## config.mk

```make
export PLATFORM = ihp-sg13g2
export DESIGN_NAME = interrupt_controller_v2
export DESIGN_NICKNAME = d
export VERILOG_FILES = /design/src/rtl/interrupt_controller_v2.sv
export SDC_FILE = /design/constraint.sdc
export NUM_CORES = 1
export LEC_CHECK = 0
export ABC_AREA = 1
export BUFFER_PORTS_ARGS = -buffer_cell sg13g2_buf_4
export CAP_MARGIN = 0
export CORE_UTILIZATION = 45
export DETAILED_ROUTE_END_ITERATION = 6
export GPL_TIMING_DRIVEN = 1
export PLACE_DENSITY = 0.69
export SYNTH_ARGS = -nofsm -noshare
export SYNTH_HDL_FRONTEND = slang
export SYNTH_SLANG_ARGS = --single-unit
```

## constraint.sdc

```tcl
create_clock -name clk -period 0.8 [get_ports clk]
set_input_delay 0 -clock clk [delete_from_list [all_inputs] [get_ports clk]]
set_output_delay 0 -clock clk [all_outputs]
set_load 0.05 [all_outputs]
```

## src/rtl/interrupt_controller_v2.sv

```systemverilog
// interrupt_controller_v2: aggregates N_IRQ active-low requests into one
// active-low CPU interrupt with per-source enable, level/edge mode and
// write-1-to-clear pending bits, behind an 8-bit register window.
// Register address = {0, reg[1:0], bank[1:0]}; 0x10 ID, 0x11 CTRL (GIE).
// Optional macro INTCTRL_PRIORITY_EN adds a registered lowest-index
// priority encoder readable at ID; without it ID reads 0x00.
// Bus handshake: a CPU access happens whenever cs is high; rwb=1 reads
// combinationally with no side effects, rwb=0 commits the write at the
// next rising clk edge. There is no stall: every access completes at once.
module interrupt_controller_v2 #(
    parameter int N_IRQ = 8
) (
    input  logic             clk,
    input  logic             reset,
    input  logic [4:0]       addr,
    input  logic [7:0]       i_data,
    output logic [7:0]       o_data,
    input  logic             cs,
    input  logic             rwb,
    input  logic [N_IRQ-1:0] irqb_in,
    output logic             irqb_master
);

    localparam logic [1:0] REG_RAW     = 2'd0;
    localparam logic [1:0] REG_ENABLE  = 2'd1;
    localparam logic [1:0] REG_MODE    = 2'd2;
    localparam logic [1:0] REG_PENDING = 2'd3;
    localparam logic [4:0] ADDR_ID     = 5'h10;
    localparam logic [4:0] ADDR_CTRL   = 5'h11;

    logic [N_IRQ-1:0] enable_q,  enable_d;
    logic [N_IRQ-1:0] mode_q,    mode_d;
    logic [N_IRQ-1:0] pending_q, pending_d;
    logic [N_IRQ-1:0] prev_q,    prev_d;
    logic             gie_q,     gie_d;
    logic             irqb_master_q, irqb_master_d;
    logic [7:0]       id_q,      id_d;

    logic             wr;
    logic             bank_space;
    logic [1:0]       reg_idx;
    logic [1:0]       bank;
    logic [N_IRQ-1:0] wmask;
    logic [N_IRQ-1:0] wdata;
    logic [N_IRQ-1:0] clr;
    logic [N_IRQ-1:0] fall;
    logic [N_IRQ-1:0] mode_chg;
    logic [N_IRQ-1:0] active;

    // Extract the 8-bit slice of a source vector for one bank; bits past N_IRQ read 0.
    function automatic logic [7:0] bank_byte(input logic [N_IRQ-1:0] v, input logic [1:0] b);
        logic [7:0] r;
        r = 8'h00;
        for (int i = 0; i < N_IRQ; i++) begin
            if ((i / 8) == int'(b)) r[i % 8] = v[i];
        end
        return r;
    endfunction

    // Bus decode: spread the write byte onto the selected bank's source lanes.
    always_comb begin
        wr         = cs & ~rwb;
        bank_space = ~addr[4];
        reg_idx    = addr[3:2];
        bank       = addr[1:0];
        wmask      = '0;
        wdata      = '0;
        for (int i = 0; i < N_IRQ; i++) begin
            wmask[i] = ((i / 8) == int'(bank));
            wdata[i] = i_data[i % 8];
        end
    end

    // Next-state for enable, mode, pending, edge history and GIE.
    always_comb begin
        enable_d = enable_q;
        mode_d   = mode_q;
        gie_d    = gie_q;
        prev_d   = irqb_in;
        clr      = '0;
        if (wr && bank_space && reg_idx == REG_ENABLE)
            enable_d = (enable_q & ~wmask) | (wdata & wmask);
        if (wr && bank_space && reg_idx == REG_MODE)
            mode_d = (mode_q & ~wmask) | (wdata & wmask);
        if (wr && bank_space && reg_idx == REG_PENDING)
            clr = wdata & wmask;
        if (wr && addr == ADDR_CTRL)
            gie_d = i_data[0];
        fall     = prev_q & ~irqb_in;
        mode_chg = mode_d ^ mode_q;
        // A new edge beats a same-cycle clear; a mode flip discards stale state.
        for (int i = 0; i < N_IRQ; i++) begin
            if (mode_chg[i])
                pending_d[i] = 1'b0;
            else if (mode_q[i])
                pending_d[i] = fall[i] | (pending_q[i] & ~clr[i]);
            else
                pending_d[i] = ~irqb_in[i];
        end
        active        = pending_q & enable_q;
        irqb_master_d = ~(gie_q & (|active));
    end

`ifdef INTCTRL_PRIORITY_EN
    // Lowest active index wins; 0x80 means nothing is both pending and enabled.
    always_comb begin
        id_d = 8'h80;
        for (int i = N_IRQ - 1; i >= 0; i--) begin
            if (active[i]) id_d = 8'(i);
        end
    end
`else
    // No encoder: ID is a constant zero.
    always_comb begin
        id_d = 8'h00;
    end
`endif

    // State registers with synchronous active-high reset.
    always_ff @(posedge clk) begin
        if (reset) begin
            enable_q      <= '0;
            mode_q        <= '0;
            pending_q     <= '0;
            prev_q        <= '1;
            gie_q         <= 1'b1;
            irqb_master_q <= 1'b1;
`ifdef INTCTRL_PRIORITY_EN
            id_q          <= 8'h80;
`else
            id_q          <= 8'h00;
`endif
        end else begin
            enable_q      <= enable_d;
            mode_q        <= mode_d;
            pending_q     <= pending_d;
            prev_q        <= prev_d;
            gie_q         <= gie_d;
            irqb_master_q <= irqb_master_d;
            id_q          <= id_d;
        end
    end

    // Read mux: combinational, zero unless a read is selected.
    always_comb begin
        o_data = 8'h00;
        if (cs && rwb) begin
            if (bank_space) begin
                case (reg_idx)
                    REG_RAW:     o_data = bank_byte(~irqb_in, bank);
                    REG_ENABLE:  o_data = bank_byte(enable_q, bank);
                    REG_MODE:    o_data = bank_byte(mode_q, bank);
                    REG_PENDING: o_data = bank_byte(pending_q, bank);
                    default:     o_data = 8'h00;
                endcase
            end else if (addr == ADDR_ID) begin
                o_data = id_q;
            end else if (addr == ADDR_CTRL) begin
                o_data = {7'b0, gie_q};
            end
        end
    end

    assign irqb_master = irqb_master_q;

endmodule
```

* After elaboration in Yosys (flattened, before gate mapping)
Cells that the tools add are included.
** Word-level totals
- Word-level logic and storage cells :: 129
- Bits in latches :: 0
- Output and inout bits :: 9
- Bits in registers :: 34
- Bits in writable memories :: 0
- ROM bits :: 0
- Input port bits :: 25
- Memories :: 0
** Cells by class
- Shift operators :: 0
- $mul :: 0
- Mux-type cells :: 47
- $add $sub $neg :: 0
- Bitwise gates (word level) :: 47
- Equality and inequality tests :: 5
- $lt $le $gt $ge :: 0
- Divide/modulo/power cells :: 0
- Reduce and logical (&&, ||, !) cells :: 17
** Operators by type and width (count)
- 2-to-1 mux 1 bit :: 42
- bitwise AND 8 bit :: 5
- 2-to-1 mux 8 bit :: 4
- case mux 8 bit (4 select lines) :: 1
- inverter 1 bit :: 19
- inverter 8 bit :: 2
- bitwise OR 8 bit :: 2
- OR reduction 2 bit :: 8
- bitwise AND 1 bit :: 10
- equality test 5 bit (second input constant) :: 2
- bitwise OR 1 bit :: 8
- OR reduction 8 bit :: 1
- XOR 8 bit :: 1
- logical AND 1 bit :: 6
- equality test 2 bit (second input constant) :: 2
- zero test 2 bit :: 2
- equality test 2 x 1 -> 1 bit (second input constant) :: 1

* Longest topological paths before layout
Gate-level depths: netlist (run 1).
- Depth after elaboration :: 9
- Gate-level depth with buffers :: 7
- Mapped depth without buffers :: 6

* Worst setup path after synthesis (run 1)
Ideal clock, no wire load.
- Path type :: input to output
- Start :: in addr[1]
- End :: out o_data[1]
- Stages on the path :: 6
- Data arrival time :: 839 ps
- Path buffers :: 1
- Path slack :: -39 ps
- Required time :: 800 ps
- Path through :: nor2_2 inv_2 buf_4 nor3_2 inv_1 a21oi_1
** Between the ends
- Longest elaborated chain between the ends :: 5
- Elaborated cells between the ends (all ways) :: 8
- Classes of those cells :: mux (7); reduce/logical (1)
** RTL lines
- start, declared :: line 15 : input logic [4:0] addr,
- zero test 2 bit (*) :: line 55 : if ((i / 8) == int'(b)) r[i % 8] = v[i];
- 2-to-1 mux 1 bit :: line 55
- case mux 8 bit (4 select lines) (*) :: line 149 : case (reg_idx)
- 2-to-1 mux 8 bit (*) :: line 148 : if (bank_space) begin
- 2-to-1 mux 8 bit (*) :: line 147 : if (cs && rwb) begin
- end, declared :: line 17 : output logic [7:0] o_data,
Mark *: on every way between the ends. The rest lies on a longest branch, timed or not.

* Worst setup path after layout (run 1)
- Start :: reg enable_q[0]
- End :: out o_data[0]
** Between the ends
- Longest elaborated chain between the ends :: 4
** RTL lines
- start, declared :: line 31 : logic [N_IRQ-1:0] enable_q, enable_d;
- start signal, assigned :: line 134 : enable_q <= enable_d;
- 2-to-1 mux 1 bit :: line 55
- case mux 8 bit (4 select lines) :: line 149
- 2-to-1 mux 8 bit :: line 148
- 2-to-1 mux 8 bit :: line 147
No other way between the ends.

==> metrics.yaml, run 1 <==
htree_levels: 3
r2r_start: "mode_q[0]$_SDFF_PP0_"
grt_overflow: 0
wl_per_cell_um: 21.3
drt-initial-drc-count: 145
yosys-top-cells-count: "57 x nand2_1, 41 x nor2_1, 34 x dfrbpq_1, 34 x inv_1, 27 x a21oi_1"
grt_antenna_before_repair: 0
stdcell_count: 406
core_region_area_um2: 7800
clk_pin_slew_ns: 0.05
ys_top_cells_by_area: "dfrbpq_1 45%, nand2_1 11%, nor2_1 8.1%"
cap_violations: 0
critPathLaunchType: "register"
slew_headroom: 0.910
fin_area_um2: 5230
seq_area_frac_synth: 0.453
rows: 23
critPathSlowestCell: "dfrbpq_2"
critPathMaxFanout: 2
hold_violations: 0
routed_wl_um: 8630
vias: 2226
ys.flop_type: "dfrbpq_1"
drtPass1Iterations: 4
fmax_mhz: 1240
clkSinkCount: 34
clockRootBuffer: "buf_4"
synthCells: 281
violations: "negative setup slack"
final_nets: 427
gp_congestion: 0.471
cts_buffer_depth: 2
clock_latency_ns: 0.22
track_usage: 0.0793
grt_pass1_vias: 2229
die_h_um: 125
numPortBuffers: 33
path_class: "register to primary output"
synth_area_um2: 3680
tightest_slew_ns: 0.226
ir_drop_v: 0.00562
endpoint_kind: "primary output"
detail-route-antenna-nets: 0
cts_tree: "built"
cts_buffers: 9
crit_arrival_ns: 0.81
tap_cells: 0
die-area_um2: 15700
r2r-end: "pending_q[0]$_SDFF_PP0_"
nFillCells: 413
fin_crit_sh: 1.01
post_drt_via_cell_ratio: 5.48
min_period_ns: 0.806
area_growth_pct: 41.9
place_area_um2: 4630
antennaDiodeCount: 0
fin_util: 0.670
cp_cell_sequence: "nand2_2 > nand4_1 > nand2_1 > nand2b_1 > buf_8"
io_pins: 34
status: "finished with violations"
p_leak_uw: 0.193
initial_core_util: 0.472
drc: 0
grt_pass1_wl_um: 13700
grt_max_degree: 9
finClkSkew_ns: 0.00731
min_path_type: "input port to register"
hold_depth: 4
drv_slew: 0
synth-seq-cells: 34
ys_types: 23
yosysMostFrequentCell: "nand2_1"
drv_fanout: 0
setup_viol: 1
cp_slowest_stage_delay_ns: 0.19
power_density_nw_per_um2: 680
yosysTopAreaCellShare: 0.453
yosysWarnings: 1
placedCellCount: 373
r2r_cells: 6
synth_top_area_cell: "dfrbpq_1"
place_ws_ns: -0.0600
cp.required_ns: 0.80
r2r_slack_ns: 0.01
syn_area_per_cell_um2: 13.1
final.setup.worst_slack_ns: -0.00570
drive_gt1_frac: 0.207
whs_endpoint: "gie_q$_SDFFE_PP1P_"
rsz0062_at_grt: "yes"
worstHoldStart: "addr[1]"
dp_hpwl_um: 6350
die_x_um: 125
[state kept, by name, indices dropped and copies added (netlist names)]
signal and count:
enable_q 8, mode_q 8, pending_q 8, prev_q 8
gie_q 1, irqb_master 1
[metal layers]
layer	up-vias	track usage	wire, um
Metal2	976	0.196	4150
Metal4	2	0.000303	530
Metal5	-	0	19
Metal3	87	0.129	3930
Metal1	1161	-	-
[power breakdown]
part,switching [uW],internal [uW]
combinational,189,176
sequential,16.0,2300
clock,437,435
[metrics by stage]
stage	total power [uW]	setup TNS [ns]	hold WS [ns]
4_1_cts	3580	-0.0415	0.0364
3_5_place_dp	2640	-0.175	0.156
2_1_floorplan	2480	-0.272	0.104
6_report	3550	-0.00570	0.0529
5_1_grt	3690	-0.213	0.0601
3_3_place_gp	2640	-0.102	0.156
[cell type report]
type                            count  area [um2]  share of cell area
Timing Repair Buffer               84        1140               0.218
Inverter                           37         216              0.0413
Tie cell                           34         247              0.0472
Sequential cell                    34        1680               0.322
Clock buffer                        9         131              0.0250
Multi-Input combinational cell    202        1780               0.340
Clock inverter                      6        32.7             0.00625
[layout by cell type (no fill, tap or decap)]
master and count:
a21oi_2 7, dlygate4sd3_1 18, inv_1 37, a22oi_1 14
a21oi_1 20, nor3_2 2, inv_4 1, nand2_2 3
buf_2 6, nor2b_1 8, nand2b_1 1, dfrbpq_1 25
buf_8 9, nor2_1 41, nand2_1 55, buf_1 22
dfrbpq_2 9, nand4_1 11, nor3_1 17, tiehi 34
nor2_2 3, inv_2 5, o21ai_1 6, nor2b_2 1
nand3_1 12, xnor2_1 1, buf_4 38
[critical path, delay by kind of cell, from the launching register on]
kind                   cells  cell delay, ns
AND/OR/NAND/NOR            4            0.27
flip-flops                 1            0.19
buffers and inverters      1            0.11
[worst max-delay path by stage]
stage / from / end / slack [ns]
after floorplan: addr[1] / o_data[1] / -0.04
after global placement: addr[4] / pending_q[5]$_SDFF_PP0_ / -0.05
after detailed placement: addr[4] / pending_q[5]$_SDFF_PP0_ / -0.06
after CTS: enable_q[0]$_SDFFE_PP0P_ / o_data[0] / -0.03
after global routing: pending_q[0]$_SDFF_PP0_ / o_data[0] / -0.11
final: enable_q[0]$_SDFFE_PP0P_ / o_data[0] / -0.006
[kinds of logic after synthesis]
family                 Yosys count  share of synthesized area
XOR/XNOR                         1                    0.00394
flip-flops                      34                      0.453
AO/OA/AOI/OAI                   47                      0.123
other                            1                    0.00197
AND/OR/NAND/NOR                154                      0.344
buffers and inverters           44                     0.0754
[timing repair]
| item | in CTS | in global routing |
|---|---|---|
| resized for setup | 18 | 12 |
| pin swaps | 1 | 12 |
| hold buffers | 18 | 0 |
| setup endpoints to repair | 7 | 9 |
| setup buffers | 1 | 6 |
| endpoints found under the hold margin | 20 | 0 |
(Power assumes the default switching activity.)
==> inputs of run 2 (changes only) <==
PLACE_DENSITY = 0.66   (was 0.69)
clock period = 1 ns   (was 0.8 ns; I/O delays follow)
==> run 2 against run 1 <==
Against the previous run:
- the flow now finishes without violations
- non-clock buffer count is 7 lower
- clock skew is 0.0026 ns lower
- clock-buffer cell count stayed put
- power is 21% lower
- routed wire length is 0.35% lower
- first-iteration DRC count is 21% lower
- sequential power is 20% lower
==> metrics.yaml, run 2 (synthesis results as in run 1) <==
fin_area_um2: 5000  # -4.3%
dr_wl_metal4_um: 339  # -36%
place_ws_ns: 0.108  # +0.168 ns
rsz0062_at_grt: "no"
hold_violations: 0  # unchanged
min_path_type: "input port to register"
cp_common_cell: "buf_4"
numPortBuffers: 33  # unchanged
fmax_mhz: 1100
cts_buffer_depth: 2  # unchanged
endpoint_kind: "register"
drv_fanout: 0  # unchanged
final_nets: 420  # -1.6%
grt_max_degree: 9  # unchanged
grt_overflow: 0  # unchanged
gp_congestion: 0.467  # -0.74%
grt_antenna_before_repair: 0  # unchanged
die_x_um: 125  # unchanged
antennaDiodeCount: 0  # unchanged
ir_drop_v: 0.00510  # -9.2%
drv_slew: 0  # unchanged
detail-route-antenna-nets: 0  # unchanged
rows: 23  # unchanged
path_class: "input port to register"
clkSinkCount: 34  # unchanged
track_usage: 0.0782  # -0.00117
final_cell_mix: "57 x nand2_1, 43 x buf_4, 41 x nor2_1, 40 x inv_1"
post_drt_via_cell_ratio: 5.45  # -0.67%
setup_viol: 0  # -1
clockRootBuffer: "buf_4"
power_density_nw_per_um2: 565  # -17%
initial_core_util: 0.472  # unchanged
dp_hpwl_um: 6500  # +2.3%
core_region_area_um2: 7800  # unchanged
critPathLaunchType: "input port"
cp.required_ns: 1.10  # +0.30 ns
cap_violations: 0  # unchanged
cts_tree: "built"
critPathBufInv: 5  # +4
cts_buffers: 9  # unchanged
place_area_um2: 4520  # -2.4%
tap_cells: 0  # unchanged
crit_arrival_ns: 1.02  # +0.21 ns
cpLargestDelayFamily: "buffers and inverters"
vias: 2173  # -2.4%
grt_pass1_wl_um: 13500  # -1.4%
status: "finished clean"
layout_commonest_cell: "nand2_1"
fin_util: 0.641  # -0.0291
io_pins: 34  # unchanged
p_total_uw: 2820  # -21%
routed_wl_um: 8600  # -0.35%
drtPass1Iterations: 4  # unchanged
critPathSlowestCell: "dlygate4sd3_1"
drive_gt1_frac: 0.143  # -0.0640
cp_slowest_stage_delay_ns: 0.38  # +0.19 ns
finClkSkew_ns: 0.00467  # -0.00263 ns
metal3_length_um: 3870  # -1.5%
cp_cell_sequence: "buf_4 > inv_1 > nor3_2 > nand3_1 > buf_4 > inv_4 > nor2_1 > nor3_1 > dlygate4sd3_1"
die-area_um2: 15700  # unchanged
fin_crit_sh: 0.913
wl_per_cell_um: 21.5  # +1.4%
min_period_ns: 0.913
p_leak_uw: 0.199  # +3.1%
final.setup.worst_slack_ns: 0.0869  # +0.0926 ns
clock_latency_ns: 0.22  # about the same
clk_pin_slew_ns: 0.04  # about the same
htree_levels: 3  # unchanged
grt_pass1_vias: 2139  # -4.0%
tightest_slew_ns: 0.231  # +0.00521 ns
wl_metal2_um: 4370  # +5.2%
die_h_um: 125  # unchanged
drc: 0  # unchanged
fin_tns_setup_ns: 0  # +0.00570 ns
drt-initial-drc-count: 115  # -21%
area_growth_pct: 35.8
critPathMaxFanout: 8  # +6
slew_headroom: 0.908  # -0.00208
-- run 2: cell types whose count changed in the layout (fill, tap and decap cells not counted), sizes merged --
cell         previous run  this run
buf                    75        69
dlygate4sd3            18        17
-- run 2: metrics by stage --
stage	hold WS [ns]	std cells
final	0.0572	399
after global routing	0.0398	399
after CTS	0.0475	395
after detailed placement	0.161	363
after global placement	0.159	363
after floorplan	0.104	314
-- run 2: worst paths after layout --
path | cells past startpoint | endpoint | start | slack, ns
max | 9 | enable_q[4]$_SDFFE_PP0P_ | cs | 0.09
min | 4 | gie_q$_SDFFE_PP1P_ | addr[1] | 0.06
max reg2reg | 3 | enable_q[4]$_SDFFE_PP0P_ | enable_q[4]$_SDFFE_PP0P_ | 0.18
min reg2reg | 2 | gie_q$_SDFFE_PP1P_ | gie_q$_SDFFE_PP1P_ | 0.32
-- run 2: repair_timing --
| item | 4_1_cts | 5_1_grt |
|---|---|---|
| hold buffers | 17 | 0 |
| setup buffers | 0 | 4 |
| gates resized for setup | 0 | 2 |
| setup endpoints to repair | 0 | 1 |
| endpoints found under the hold margin | 23 | 0 |
-- run 2: layout make-up --
type / count / area (um2)
Tie cell: 34 / 247
Sequential cell: 34 / 1670
Clock inverter: 6 / 32.7
Inverter: 37 / 210
Fill cell: 443 / 2810
Multi-Input combinational cell: 202 / 1730
Clock buffer: 9 / 131
Timing Repair Buffer: 77 / 982
-- run 2: where the power goes --
part | internal (uW) | switching (uW)
clock | 348 | 350
combinational | 130 | 145
sequential | 1840 | 13.6
total | 2310 | 508
-- run 2: worst register-to-register path, stage by stage (launching register included) --
cell	delay [ns]
dfrbpq_1	0.20
nor2_1	0.05
nor3_1	0.08
dlygate4sd3_1	0.38
-- run 2: metal layers --
metal | up-vias | global-route usage | part of all wire
Metal3 | 57 | 0.121 | 0.45
Metal2 | 962 | 0.200 | 0.51
Metal1 | 1152 | - | -
Metal4 | 2 | 0.00121 | 0.039
Metal5 | - | 0 | 0.0023
==> inputs of run 3 (changes only) <==
CTS_BUF_LIST = sg13g2_buf_8 sg13g2_buf_16   (was unset)
==> run 3 against run 2 <==
Against the previous run:
- cell count down 5.0%
- clock-buffer cell count stayed put
- global-route usage decreased by 0.12 points
- sequential power barely moved
- utilization fell by 2.8 points
- via count is 2.2% lower
- worst setup slack better by 0.031 ns
- largest power group unchanged
==> metrics.yaml, run 3 (synthesis results as in run 1) <==
fmax_mhz: 1130  # +3.5%
area_growth_pct: 29.9
path_class: "input port to register"
drt-initial-drc-count: 122  # +6.1%
status: "finished clean"
critPathSlowestCell: "dlygate4sd3_1"
cp_cell_sequence: "dlygate4sd3_1 > buf_4 > inv_1 > buf_1 > nand3_1 > nor2_1"
power_density_nw_per_um2: 663  # +17%
cts_buffer_depth: 2  # unchanged
rsz0062_at_grt: "no"
drv_slew: 0  # unchanged
htree_levels: 3  # unchanged
drive_gt1_frac: 0.148  # +0.00490
hold_depth: 3  # -1
final_cell_mix: "57 x nand2_1, 41 x nor2_1, 40 x inv_1, 34 x dfrbpq_1, 34 x tiehi"
die_x_um: 125  # unchanged
gp_congestion: 0.467  # unchanged
critPathMaxFanout: 6  # -2
clkSinkCount: 34  # unchanged
cp_slowest_stage_delay_ns: 0.36  # -0.02 ns
clk_pin_slew_ns: 0.03  # about the same
drc: 0  # unchanged
track_usage: 0.0769  # -0.00124
fin_tns_setup_ns: 0  # unchanged
p_leak_uw: 0.209  # +4.8%
cts_buffers: 9  # unchanged
hold_violations: 0  # unchanged
slew_headroom: 0.903  # -0.00480
drtPass1Iterations: 4  # unchanged
min_path_type: "input port to register"
fin_crit_sh: 0.882  # -0.0310
placedCellCount: 363  # unchanged
rows: 23  # unchanged
finClkSkew_ns: 0.00127  # -0.00340 ns
tap_cells: 0  # unchanged
layout_commonest_cell: "nand2_1"
post_cts_resized: 0  # unchanged
wl_per_cell_um: 22.4  # +4.1%
die-area_um2: 15700  # unchanged
crit_arrival_ns: 0.93  # -0.09 ns
grt_max_degree: 9  # unchanged
antennaDiodeCount: 0  # unchanged
vias: 2126  # -2.2%
setup_viol: 0  # unchanged
grt_overflow: 0  # unchanged
initial_core_util: 0.472  # unchanged
min_period_ns: 0.882  # -0.0310 ns
io_pins: 34  # unchanged
routed_wl_um: 8500  # -1.2%
cp.required_ns: 1.04  # -0.06 ns
final_nets: 400  # -4.8%
r2r_cells: 3  # unchanged
dp_hpwl_um: 6500  # unchanged
cts_tree: "built"
drv_fanout: 0  # unchanged
clock_latency_ns: 0.17  # -0.05 ns
numPortBuffers: 33  # unchanged
core_region_area_um2: 7800  # unchanged
die_h_um: 125  # unchanged
critPathLaunchType: "input port"
ir_drop_v: 0.00651  # +28%
tightest_slew_ns: 0.243  # +0.0120 ns
clockRootBuffer: "buf_8"
stdcell_count: 379  # -5.0%
cap_violations: 0  # unchanged
grt_antenna_before_repair: 0  # unchanged
endpoint_kind: "register"
grt_pass1_wl_um: 13300  # -1.5%
post_drt_via_cell_ratio: 5.61  # +3.0%
grt_pass1_vias: 2090  # -2.3%
detail-route-antenna-nets: 0  # unchanged
## run 3: what timing repair did
action,CTS,global route
setup buffers,0,0
hold endpoints to repair,2,0
endpoints found under the setup margin,0,0
hold buffers,1,0
## run 3: area by class of cell
type | count | area, um2
Timing Repair Buffer | 57 | 684
Clock inverter | 6 | 32.7
Fill cell | 462 | 3020
Clock buffer | 9 | 212
Inverter | 37 | 210
Sequential cell | 34 | 1670
Tie cell | 34 | 247
Multi-Input combinational cell | 202 | 1730
## run 3: path summary, 6_finish.rpt
path                           start                 endpoint  slack [ns]
max reg2reg  pending_q[0]$_SDFF_PP0_   irqb_master$_SDFF_PP1_        0.28
max                            reset  pending_q[4]$_SDFF_PP0_        0.12
min reg2reg       gie_q$_SDFFE_PP1P_       gie_q$_SDFFE_PP1P_        0.32
min                       irqb_in[1]     prev_q[1]$_SDFF_PP1_       0.005
## run 3: stage by stage
stage | util | power (uW) | setup slack, ns | hold slack [ns] | area, um2
2_1_floorplan | - | 1980 | 0.161 | 0.104 | 3920
3_3_place_gp | 0.579 | 2100 | 0.111 | 0.159 | 4520
3_5_place_dp | 0.579 | 2100 | 0.108 | 0.161 | 4520
4_1_cts | 0.613 | 3190 | 0.116 | 0.0000901 | 4780
5_1_grt | 0.613 | 3280 | 0.0697 | 0.00657 | 4780
6_report | 0.613 | 3170 | 0.118 | 0.00540 | 4780
## run 3: worst max-delay path: cells and delay by family
kind	cells	cell delay [ns]
buf+inv	4	0.76
simple gates	2	0.16
## run 3: power breakdown
group,switching (uW),internal (uW)
combinational,140,97.9
sequential,13.6,1840
clock,399,678
## run 3: per-layer routing
metal   up-vias  track usage  routed length, um
Metal5        -            0                 11
Metal4        2      0.00151                374
Metal3       70        0.120               3780
Metal2      940        0.195               4330
Metal1     1114            -                  -
